[config.mk]
export PLATFORM = asap7
export DESIGN_NAME = ahb_uart_rx_flat
export DESIGN_NICKNAME = d
export VERILOG_FILES = /design/src/rtl/ahb_uart_rx_if.sv /design/src/rtl/ahb_uart_rx.sv /design/src/flat_wrapper.sv
export SDC_FILE = /design/constraint.sdc
export NUM_CORES = 1
export LEC_CHECK = 0
export BUFFER_PORTS_ARGS = -buffer_cell BUFx2_ASAP7_75t_R
export CORE_ASPECT_RATIO = 1.25
export CORE_UTILIZATION = 30
export CORNER = WC
export CTS_BUF_LIST = BUFx8_ASAP7_75t_R
export CTS_CLUSTER_SIZE = 14
export DETAILED_ROUTE_END_ITERATION = 10
export PLACE_DENSITY = 0.58
export SLEW_MARGIN = 20
export SYNTH_ARGS = -nofsm -noshare
export SYNTH_HDL_FRONTEND = slang
export SYNTH_SLANG_ARGS = --single-unit
export TNS_END_PERCENT = 20
[constraint.sdc]
# times in ps, capacitances in fF
create_clock -name HCLK -period 625 [get_ports HCLK]
set_input_delay 125 -clock HCLK [delete_from_list [all_inputs] [get_ports HCLK]]
set_output_delay 125 -clock HCLK [all_outputs]
set_load 1 [all_outputs]
[src/rtl/ahb_uart_rx_if.sv]
// ahb_uart_rx_if: AHB-lite slave bus bundle for the UART receiver
interface ahb_uart_rx_if;
  logic [31:0] HADDR;
  logic [31:0] HWDATA;
  logic [31:0] HRDATA;
  logic        HWRITE;
  logic        HSEL;
  logic        HREADY;
  logic        HRESP;
  modport master (output HADDR, HWDATA, HWRITE, HSEL, input HRDATA, HREADY, HRESP);
  modport slave (input HADDR, HWDATA, HWRITE, HSEL, output HRDATA, HREADY, HRESP);
endinterface

[src/rtl/ahb_uart_rx.sv]
// ahb_uart_rx: AHB-lite slave wrapping an 8N1 UART receiver with DATA/STAT/DVDR registers
module ahb_uart_rx #(
  parameter logic [31:0] DEFAULT_DIVIDER = 32'd434
) (
  input  logic         HCLK,
  input  logic         HRESET,
  ahb_uart_rx_if.slave bus,
  input  logic         UART_RX,
  output logic         RX_IRQ
);
  typedef enum logic [1:0] {IDLE, START, DATA, STOP} state_t;
  state_t      state_q, state_d;
  logic [31:0] cnt_q, cnt_d, div_q, div_d, dvdr_q, dvdr_d, div_new;
  logic [7:0]  shift_q, shift_d, rx_data_q, rx_data_d;
  logic [2:0]  bit_q, bit_d, sync_q, sync_d;
  logic [3:0]  addr_q, addr_d;
  logic        write_q, write_d, sel_q, sel_d;
  logic        rx_valid_q, rx_valid_d, rx_busy_q, rx_busy_d;
  logic        overrun_q, overrun_d, frame_err_q, frame_err_d;
  logic        line, fall, expire, good, bad, rd_data, wr_stat, wr_dvdr, unused_haddr;

  assign line    = sync_q[1];
  assign fall    = sync_q[2] & ~sync_q[1];
  assign expire  = cnt_q == 32'd0;
  assign div_new = dvdr_q < 32'd2 ? 32'd2 : dvdr_q;
  assign rd_data = sel_q & ~write_q & (addr_q == 4'd0);
  assign wr_stat = sel_q & write_q & (addr_q == 4'd1);
  assign wr_dvdr = sel_q & write_q & (addr_q == 4'd2);
  assign bus.HREADY = 1'b1;
  assign bus.HRESP  = 1'b0;
  assign RX_IRQ     = rx_valid_q;
  assign unused_haddr = ^{bus.HADDR[31:6], bus.HADDR[1:0]};

  // state and register storage, all cleared by synchronous reset
  always_ff @(posedge HCLK) begin
    if (HRESET) begin
      state_q     <= IDLE;
      cnt_q       <= '0;
      div_q       <= '0;
      dvdr_q      <= DEFAULT_DIVIDER;
      shift_q     <= '0;
      bit_q       <= '0;
      sync_q      <= '1;
      rx_data_q   <= '0;
      rx_valid_q  <= 1'b0;
      rx_busy_q   <= 1'b0;
      overrun_q   <= 1'b0;
      frame_err_q <= 1'b0;
      addr_q      <= '0;
      write_q     <= 1'b0;
      sel_q       <= 1'b0;
    end else begin
      state_q     <= state_d;
      cnt_q       <= cnt_d;
      div_q       <= div_d;
      dvdr_q      <= dvdr_d;
      shift_q     <= shift_d;
      bit_q       <= bit_d;
      sync_q      <= sync_d;
      rx_data_q   <= rx_data_d;
      rx_valid_q  <= rx_valid_d;
      rx_busy_q   <= rx_busy_d;
      overrun_q   <= overrun_d;
      frame_err_q <= frame_err_d;
      addr_q      <= addr_d;
      write_q     <= write_d;
      sel_q       <= sel_d;
    end
  end

  // receive FSM: mid-bit sampling driven by a down-counter reloaded from the latched divider
  always_comb begin
    state_d   = state_q;
    cnt_d     = cnt_q;
    div_d     = div_q;
    shift_d   = shift_q;
    bit_d     = bit_q;
    rx_busy_d = rx_busy_q;
    good      = 1'b0;
    bad       = 1'b0;
    case (state_q)
      IDLE: if (fall) begin
        div_d     = div_new;
        cnt_d     = (div_new >> 1) - 32'd1;
        rx_busy_d = 1'b1;
        state_d   = START;
      end
      START: if (!expire) cnt_d = cnt_q - 32'd1;
      else if (!line) begin
        cnt_d   = div_q - 32'd1;
        bit_d   = '0;
        state_d = DATA;
      end else begin
        rx_busy_d = 1'b0;
        state_d   = IDLE;
      end
      DATA: if (!expire) cnt_d = cnt_q - 32'd1;
      else begin
        shift_d = {line, shift_q[7:1]};
        cnt_d   = div_q - 32'd1;
        bit_d   = bit_q + 3'd1;
        state_d = bit_q == 3'd7 ? STOP : DATA;
      end
      STOP: if (!expire) cnt_d = cnt_q - 32'd1;
      else begin
        good      = line;
        bad       = ~line;
        rx_busy_d = 1'b0;
        state_d   = IDLE;
      end
      default: state_d = IDLE;
    endcase
  end

  // bus phase capture, synchronizer and status flags; set events beat clears
  always_comb begin
    addr_d      = bus.HADDR[5:2];
    write_d     = bus.HWRITE;
    sel_d       = bus.HSEL;
    sync_d      = {sync_q[1:0], UART_RX};
    dvdr_d      = wr_dvdr ? bus.HWDATA : dvdr_q;
    rx_data_d   = good & (~rx_valid_q | rd_data) ? shift_q : rx_data_q;
    rx_valid_d  = good | (rx_valid_q & ~rd_data);
    overrun_d   = (good & rx_valid_q & ~rd_data) | (overrun_q & ~(wr_stat & bus.HWDATA[3]));
    frame_err_d = bad | (frame_err_q & ~(wr_stat & bus.HWDATA[2]));
  end

  // read mux; STAT status bits line up with their write-one-to-clear positions
  always_comb begin
    bus.HRDATA = addr_q == 4'd0 ? {24'b0, rx_data_q} :
                 addr_q == 4'd1 ? {16'h55AA, 12'b0, overrun_q, frame_err_q, rx_valid_q, rx_busy_q} :
                 addr_q == 4'd2 ? dvdr_q : 32'd0;
  end
endmodule

[src/flat_wrapper.sv]
// flat-port wrapper written by rule: the top's interface ports become plain ports
module ahb_uart_rx_flat 
#(
  parameter logic [31:0] DEFAULT_DIVIDER = 32'd434
)
  (HCLK, HRESET, UART_RX, RX_IRQ, bus_HADDR, bus_HWDATA, bus_HWRITE, bus_HSEL, bus_HRDATA, bus_HREADY, bus_HRESP);
  ahb_uart_rx_if bus_i ();
  input  logic HCLK;
  input  logic HRESET;
  input  logic UART_RX;
  output logic RX_IRQ;
  input wire logic [$bits(bus_i.HADDR)-1:0] bus_HADDR;
  input wire logic [$bits(bus_i.HWDATA)-1:0] bus_HWDATA;
  input wire logic [$bits(bus_i.HWRITE)-1:0] bus_HWRITE;
  input wire logic [$bits(bus_i.HSEL)-1:0] bus_HSEL;
  output wire logic [$bits(bus_i.HRDATA)-1:0] bus_HRDATA;
  output wire logic [$bits(bus_i.HREADY)-1:0] bus_HREADY;
  output wire logic [$bits(bus_i.HRESP)-1:0] bus_HRESP;
  assign bus_i.HADDR = bus_HADDR;
  assign bus_i.HWDATA = bus_HWDATA;
  assign bus_i.HWRITE = bus_HWRITE;
  assign bus_i.HSEL = bus_HSEL;
  assign bus_HRDATA = bus_i.HRDATA;
  assign bus_HREADY = bus_i.HREADY;
  assign bus_HRESP = bus_i.HRESP;
  ahb_uart_rx #(.DEFAULT_DIVIDER(DEFAULT_DIVIDER)) u_core (.HCLK(HCLK), .HRESET(HRESET), .bus(bus_i), .UART_RX(UART_RX), .RX_IRQ(RX_IRQ));
endmodule
==> results of run 1 <==
-- report_power, final --
part / leakage [nW] / switching, mW / internal [mW]
registers: 344 / 0.00818 / 0.205
clock network: 81.9 / 0.0812 / 0.0914
logic: 1350 / 0.0576 / 0.0660
-- layout make-up --
class | instances | area [sq um] | area share [%]
well taps | 168 | 4.90 | 3.74
inverters | 75 | 3.31 | 2.53
repair buffers | 129 | 9.78 | 7.48
flip-flops and latches | 130 | 37.9 | 29.0
multi-input cells | 645 | 70.3 | 53.8
clock buffers | 20 | 3.50 | 2.67
clock inverters | 12 | 1.01 | 0.769
tie cells | 2 | 0.0875 | 0.0669
-- layer usage --
metal / wire length [microns] / track usage [%]
M2: 1110 / 14.8
M3: 1480 / 14.7
M4: 184 / 1.83
M5: 57 / 1.76
M6: 0 / 0
M7: 0 / 0
-- critical path, stage by stage, from the launching register on --
cell and delay [ps]:
DFFHQNx1_ASAP7_75t_R 127, INVx1_ASAP7_75t_R 43, BUFx3_ASAP7_75t_R 70, AO21x1_ASAP7_75t_R 44, OA21x2_ASAP7_75t_R 34, AOI21x1_ASAP7_75t_R 15
BUFx2_ASAP7_75t_R 33
-- registers in the layout, indices dropped and copies added, names as in the netlist --
name and flops:
u_core.dvdr_q 32, u_core.write_q 1, u_core.div_q 32, u_core.cnt_q 32
u_core.state_q 2, u_core.sync_q 3, u_core.rx_data_q 8, u_core.bit_q 3
u_core.addr_q 4, u_core.RX_IRQ 1, u_core.shift_q 8, u_core.sel_q 1
u_core.frame_err_q 1, u_core.overrun_q 1, u_core.rx_busy_q 1
-- through the flow --
step	power [mW]	hold slack [ps]	setup slack, ps	area [sq um]
finish	0.511	59.8	38.2	131
global route	0.525	52.8	20.0	131
CTS	0.512	55.6	9.74	131
detailed placement	0.344	69.3	51.9	126
global placement	0.344	67.6	52.4	126
floorplan	0.330	67.4	60.8	125
-- synthesized netlist by cell type (2+ instances only) --
cell type             number  area share, %
BUFx2_ASAP7_75t_R        160            9.3
DFFHQNx1_ASAP7_75t_R     130             30
NAND2x1_ASAP7_75t_R      122            8.5
OA211x2_ASAP7_75t_R      109             10
INVx1_ASAP7_75t_R         75            2.6
AND3x1_ASAP7_75t_R        70            4.9
XNOR2x2_ASAP7_75t_R       57            7.3
AND4x1_ASAP7_75t_R        44            3.6
AO21x1_ASAP7_75t_R        40            2.8
AND2x2_ASAP7_75t_R        27            1.9
AOI21x1_ASAP7_75t_R       19            1.8
OA21x2_ASAP7_75t_R        19            1.5
OR2x2_ASAP7_75t_R         19            1.3
AND5x1_ASAP7_75t_R        17            1.6
OR3x1_ASAP7_75t_R         13           0.91
NOR2x1_ASAP7_75t_R        12           0.84
OAI21x1_ASAP7_75t_R       12            1.1
XOR2x2_ASAP7_75t_R        12            1.5
BUFx3_ASAP7_75t_R         11           0.77
AO32x1_ASAP7_75t_R        10           0.93
AOI211x1_ASAP7_75t_R       8            1.1
AO221x1_ASAP7_75t_R        7           0.82
AO22x1_ASAP7_75t_R         7           0.73
BUFx6f_ASAP7_75t_R         5           0.58
AOI22x1_ASAP7_75t_R        3           0.35
NAND3x1_ASAP7_75t_R        3           0.38
AOI221x1_ASAP7_75t_R       2           0.33
BUFx4f_ASAP7_75t_R         2           0.19
NOR3x1_ASAP7_75t_R         2           0.26
OA22x2_ASAP7_75t_R         2           0.23
OA33x2_ASAP7_75t_R         2           0.23
-- worst max-delay path by stage --
stage,start,cells after the start,endpoint
global route,u_core.addr_q[1]$_SDFF_PP0_,6,bus_HRDATA[3]
finish,u_core.addr_q[1]$_SDFF_PP0_,6,bus_HRDATA[1]
CTS,u_core.addr_q[1]$_SDFF_PP0_,6,bus_HRDATA[2]
detailed placement,u_core.cnt_q[20]$_SDFFE_PP0P_,7,u_core.cnt_q[25]$_SDFFE_PP0P_
floorplan,u_core.dvdr_q[2]$_SDFFE_PP0P_,10,u_core.cnt_q[28]$_SDFFE_PP0P_
global placement,u_core.cnt_q[20]$_SDFFE_PP0P_,7,u_core.cnt_q[25]$_SDFFE_PP0P_
-- what timing repair did --
action | in CTS | in global routing
gates resized for setup | 0 | 1
endpoints found under the setup margin | 0 | 4
hold buffers | 0 | 0
-- cell families (layout without fill, tap and decap cells) --
kind of cell             count (synthesis)  after routing  synth area share (%)
AND/OR/NAND/NOR                        332            332                  24.7
buffers and inverters                  253            236                  13.5
AO/OA/AOI/OAI                          243            243                  22.5
flip-flops                             130            130                  30.3
XOR/XNOR                                69             69                  8.84
other                                    2              2                0.0699
adder cells (fa/ha/maj)                  1              1                 0.105
==> flow_results.org, run 1 <==
** Timing
- Adding up every negative setup slack in the final design gives 0 ps.
- Number of hold violations in the final report :: 0
- Final clock skew :: 7.21 ps
- Setup violations remaining at the end of the flow were counted as 0.
- The number of slew-limit violations in the final report was 0.
- Setup repair after global routing left no endpoint under its margin.
- Post-route minimum period :: 587 ps
- FMAX :: 1700 MHz
- Actual transition at the worst max-transition pin :: 228 ps
- Final worst path period share :: 93.9%
- In this run the tightest slew margin relative to its limit is 28.8%.

** Clocking
- Clock H-tree levels :: 4
- Clock tree from TritonCTS :: done
- Post-CTS Setup Bufs :: 0
- Total clock buffers created by CTS :: 17
- The clock passes through at most 2 buffers.
- Clock Latency Late Sink :: 94 ps
- The clock drives 130 sinks.
- Clock-pin slew was measured on the worst setup and hold paths at 24 ps.
- The root buffer cell chosen for the clock tree is BUFx8_ASAP7_75t_R.

** Drt
- Detail-routed net length per standard cell :: 2.39 microns
- For this block, the routed nets add up to 2830 microns of wire.
- The detailed router finished its first iteration with 201 violations.
- Count of unresolved DRC violations after routing :: 0
- DRT Pass-1 Iters :: 4
- Summing over every cut layer, the via total after detailed routing is 8,784.
- Antenna violation net count after detailed routing :: 0
- Vias per cell :: 7.44

** Worst hold path
- HP Start :: bus_HADDR[5]
- Along the worst hold path, the cell count comes to 2.
- Worst hold path type :: input port to register
- End of the worst hold path :: u_core.addr_q[3]$_SDFF_PP0_

** Critical path
- CP Data Arrival Time :: 462 ps
- Crit. End Element :: primary output
- In this run the critical register-to-register path is captured at u_core.cnt_q[25]$_SDFFE_PP0P_.
- Data on the critical path is required at its endpoint by 500 ps.
- RR Startpoint :: u_core.cnt_q[20]$_SDFFE_PP0P_
- Path type of the worst setup path :: register to primary output
- In this run the worst path has a maximum fanout of 21.
- Reg2Reg Setup Slack :: 43 ps
- The worst register-to-register path has a depth of 7.
- Type of element launching the critical path :: register

** Floorplanning
- Die Span X :: 20.3 microns
- 104 I/O pins were placed.
- The die covers 503 sq um.
- From bottom edge to top edge, the die measures 24.8 microns.
- Initial core utilization :: 30.3%
- After floorplanning, the core was sized to cover 413 sq um.
- The floorplan has 84 rows.

** Synth
- Count of yosys warnings during synthesis :: 1
- Share of flip-flops with an asynchronous set or reset after synthesis :: 0%
- In this run, distinct cell masters in the synthesized netlist total 40.
- Most used DFF post-synth :: DFFHQNx1_ASAP7_75t_R
- Post-synthesis instance area :: 125 sq um
- When the netlist entered floorplanning its net count stood at 1,099.
- The share of the Yosys chip area taken by registers is 30.3%.
- Post-Syn Instances :: 1,030
- Syn Area/Cell :: 0.122 sq um
- Counting flops and latches in the post-synthesis netlist gives 130.

** Placement
- In this run, placement finished with an instance count of 1,149.
- Port buffering added 73 buffers.
- After legalization and detailed placement, the total HPWL measured 2090 microns.
- Routability-driven placement finished with a final weighted congestion of 0.532.

** Final layout
- For this run, the post-layout net count is 1,069.
- In the layout the commonest cells are DFFHQNx1_ASAP7_75t_R (130), NAND2x1_ASAP7_75t_R (122), BUFx2_ASAP7_75t_R (119).
- Post-layout instance count excluding filler cells :: 1,181
- Leading cell type in the layout, fill and taps excluded :: DFFHQNx1_ASAP7_75t_R
- For this run, the share of the core covered by cells in the final layout is 31.7%.
- The repair_antennas step left the layout with diodes totalling 0.
- After filler insertion, the fill cell instance count of the layout stands at 1,876.
- Relative to the synthesized area, the layout overhead comes to 4.50%.
- In the final layout, the share of cells above drive strength 1 is 41.0%.

** Power
- Leakage power summed over all cells :: 1770 nW
- Peak supply drop :: 1.46 mV
- For this design the ratio of total power to cell area is 3910 nW/um^2.

** Status
- The flow ran to the end, and the final reports show no timing, DRC or antenna violations.

** Global route
- Global-route usage over all layers :: 6.85%
- Via count of the first global-routing pass :: 8,022
- Global-route wire length before repair :: 4330 microns
- For this run the aggregate overflow at the end of global routing stands at 0.
- Largest net degree at the start of global routing :: 65

** Job
- The tool flagged a number of max-cap violations equal to 0.
Note: power is estimated with default switching activity, not from simulation.
==> run 2: changes to the inputs <==
--- a/config.mk
+++ b/config.mk
@@ -7,12 +7,12 @@
 export LEC_CHECK = 0
 export BUFFER_PORTS_ARGS = -buffer_cell BUFx2_ASAP7_75t_R
 export CORE_ASPECT_RATIO = 1.25
-export CORE_UTILIZATION = 30
+export CORE_UTILIZATION = 50
 export CORNER = WC
 export CTS_BUF_LIST = BUFx8_ASAP7_75t_R
 export CTS_CLUSTER_SIZE = 14
 export DETAILED_ROUTE_END_ITERATION = 10
-export PLACE_DENSITY = 0.58
+export PLACE_DENSITY = 0.81
 export SLEW_MARGIN = 20
 export SYNTH_ARGS = -nofsm -noshare
 export SYNTH_HDL_FRONTEND = slang
==> constraint.sdc (replaced) <==
# times in ps, capacitances in fF
create_clock -name HCLK -period 630 [get_ports HCLK]
set_input_delay 126 -clock HCLK [delete_from_list [all_inputs] [get_ports HCLK]]
set_output_delay 126 -clock HCLK [all_outputs]
set_load 1 [all_outputs]
==> flow_results.org, run 2 (same netlist as run 1, synthesis figures left out) <==
** Status
- Status :: completed (unchanged)

** Clocking
- CTS max path bufs :: 2 (unchanged)
- Post_cts resized :: 0 (unchanged)
- The clock latency on the worst-skew pair was 92 ps (was 94 ps).
- Clock root cell :: BUFx8_ASAP7_75t_R (unchanged)
- Clock H-tree levels :: 4 (unchanged)
- Cts-stage hold buffer count :: 0 (unchanged)
- The sink count of the clock tree is 130 (unchanged).
- Clock-pin transition on the worst setup and hold timing paths :: 24 ps (about the same)
- The number of setup buffers added after CTS came to 0 (unchanged).
- Total clock buffers created by CTS :: 17 (unchanged)
- Clock tree from TritonCTS :: done (unchanged)

** Final layout
- Number of nets in the finished design :: 1,060 (was 1,069)
- The layout overhead on the synthesized area is 2.87% (was 4.50%).
- Fraction of layout instances using a drive strength above 1 :: 40.4% (was 41.0%)
- Count of antenna diodes in the layout :: 0 (unchanged)
- Commonest cells after routing, fill and taps aside: DFFHQNx1_ASAP7_75t_R (130), NAND2x1_ASAP7_75t_R (122), BUFx2_ASAP7_75t_R (114) (was DFFHQNx1_ASAP7_75t_R (130), NAND2x1_ASAP7_75t_R (122), BUFx2_ASAP7_75t_R (119)).
- Leading cell type in the layout, fill and taps excluded :: DFFHQNx1_ASAP7_75t_R (unchanged)
- Top Registers: u_core.cnt_q x32, u_core.div_q x32, u_core.dvdr_q x32 (unchanged).

** Timing
- Fin Setup TNS :: 0 ps (unchanged)
- The relative slew slack came to 29.8% (was 28.8%).
- Actual transition at the worst max-transition pin :: 225 ps (was 228 ps)
- Worst hold margin :: 63.1 ps (was 59.8 ps)
- For this run, the top clock speed supported by timing is 1660 MHz.
- Subtracting the final worst setup slack from the clock period gives 604 ps.
- The worst clock skew on the final layout was 6.93 ps (was 7.21 ps).
- The final number of setup-violating endpoints came to 0 (unchanged).
- The final count of hold timing violations was 0 (unchanged).
- Final Max Slew Viols :: 0 (unchanged)
- Setup repair after global routing missed its margin :: no (unchanged)
- The final critical path takes up 95.8% of the cycle.

** Critical path
- CP Data Arrival Time :: 478 ps (was 462 ps)
- Path type of the worst setup path :: register to primary output (unchanged)
- Type of element launching the critical path :: register (unchanged)
- The critical path data required time was 504 ps (was 500 ps).
- The maximum net fanout on the critical path came to 9 (was 21).
- Crit. End Element :: primary output (unchanged)

** Drt
- The number of vias per cell is 7.65 (was 7.44).
- The remaining antenna violation count after routing came to 0 (unchanged).
- The post-detailed-route wirelength per cell is 2.19 microns (was 2.39 microns).
- The number of violations reported at the end of detailed-routing iteration 0 is 178 (was 201).
- DRT Pass-1 Iters :: 4 (unchanged)
- Vias after detailed routing :: 8,673 (was 8,784)
- The post-detailed-route DRC marker count is 0 (unchanged).
- Detailed-route wire length :: 2480 microns (was 2830 microns)

** Placement
- The number of I/O port buffers was 73 (unchanged).
- The weighted congestion at the end of routability-driven global placement is 0.576 (was 0.532).
- The half-perimeter wire length of the detailed placement result is 1850 microns (was 2090 microns).

** Floorplanning
- The chip height came to 19.7 microns (was 24.8 microns).
- Die area :: 318 sq um (was 503 sq um)
- The area of the placeable core came to 247 sq um (was 413 sq um).
- Die Span X :: 16.2 microns (was 20.3 microns)
- The initial core utilization was 50.6% (was 30.3%).
- The number of top-level design ports came to 104 (unchanged).
- Std cell rows :: 65 (was 84)

** Global route
- The M2 track demand over resource came to 20.8% (was 14.8%).
- The first-pass GRT wire length is 3880 microns (was 4330 microns).
- The most utilized layer in the global route result is M2 (unchanged).
- Global-route usage over all layers :: 9.38% (was 6.85%)
- Total global routing overflow :: 0 (unchanged)
- The number of global-route vias before repair was 7,873 (was 8,022).
- Largest net degree at the start of global routing :: 65 (unchanged)
- The M4 global-route usage came to 2.68% (was 1.83%).
- M3 Usage GRT :: 19.7% (was 14.7%)

** Power
- The fraction of power consumed by the clock network came to 32.7% (was 33.8%).
- The total power density per cell area came to 3850 nW/um^2 (was 3910 nW/um^2).
- The combinational cell fraction of total power came to 24.5% (was 24.4%).
- Internal power :: 0.351 mW (was 0.362 mW)
- Leakage power summed over all cells :: 1750 nW (was 1770 nW)
- The proportion of power drawn by flip-flops and latches is 42.8% (was 41.8%).
- Sw frac :: 28.9% (was 28.8%)
- Peak supply drop :: 1.33 mV (was 1.46 mV)
- Switch Pwr :: 0.144 mW (was 0.147 mW)
- Total power consumption of the routed design :: 0.496 mW (was 0.511 mW)

** Job
- Count of max-cap constraint violations :: 0 (unchanged)

** Worst hold path
- The type of the tightest min-delay check is input port to register (unchanged).
-- run 2: cell count changes in the layout (fill, tap and decap cells not counted), sizes merged --
cell,previous run,this run
BUF,149,138
INV,87,88
-- run 2: worst max-delay path, stage by stage (launching register included) --
cell and delay (ps):
DFFHQNx1_ASAP7_75t_R 129, INVx1_ASAP7_75t_R 76, NAND2x1_ASAP7_75t_R 45, BUFx2_ASAP7_75t_R 66, OAI21x1_ASAP7_75t_R 25, BUFx2_ASAP7_75t_R 38
-- run 2: layout make-up --
cell class	count	area [sq um]
Clock inverter	13	1.08
Tap cell	130	3.79
Fill cell	1181	119
Tie cell	2	0.0875
Timing Repair Buffer	120	9.13
Inverter	75	3.31
Clock buffer	18	3.15
Multi-Input combinational cell	645	70.3
Sequential cell	130	37.9
-- run 2: metrics by stage --
step | instance area [sq um] | setup slack, ps | utilization (%) | instances
final | 129 | 26.2 | 52.1 | 1133
after CTS | 129 | 26.3 | 52.1 | 1133
after detailed placement | 125 | 51.2 | 50.4 | 1102
after floorplan | 125 | 65.8 | - | 1030
after global placement | 125 | 55.3 | 50.4 | 1102
after global routing | 129 | 9.72 | 52.1 | 1133
-- run 2: power by group through the flow --
stage                     registers [mW]  clock network, mW  logic, mW
after floorplan                    0.218                  0      0.110
after global placement             0.219                  0      0.119
final                              0.212              0.162      0.122
after global routing               0.213              0.169      0.126
after CTS                          0.212              0.162      0.120
after detailed placement           0.219                  0      0.120
-- run 2: final timing paths --
path	start	to	slack (ps)	cells after the start
max	u_core.addr_q[1]$_SDFF_PP0_	bus_HRDATA[17]	26	5
min	bus_HADDR[3]	u_core.addr_q[1]$_SDFF_PP0_	63	2
min reg2reg	u_core.sync_q[0]$_SDFF_PP1_	u_core.sync_q[1]$_SDFF_PP1_	65	1
max reg2reg	u_core.cnt_q[6]$_SDFFE_PP0P_	u_core.cnt_q[13]$_SDFFE_PP0P_	44	8
-- run 2: per-layer routing --
metal,routed length (microns),share of wire (%)
M4,234,9.4
M3,1280,52
M2,906,37
M7,0,0
M5,56,2.3
M6,0,0
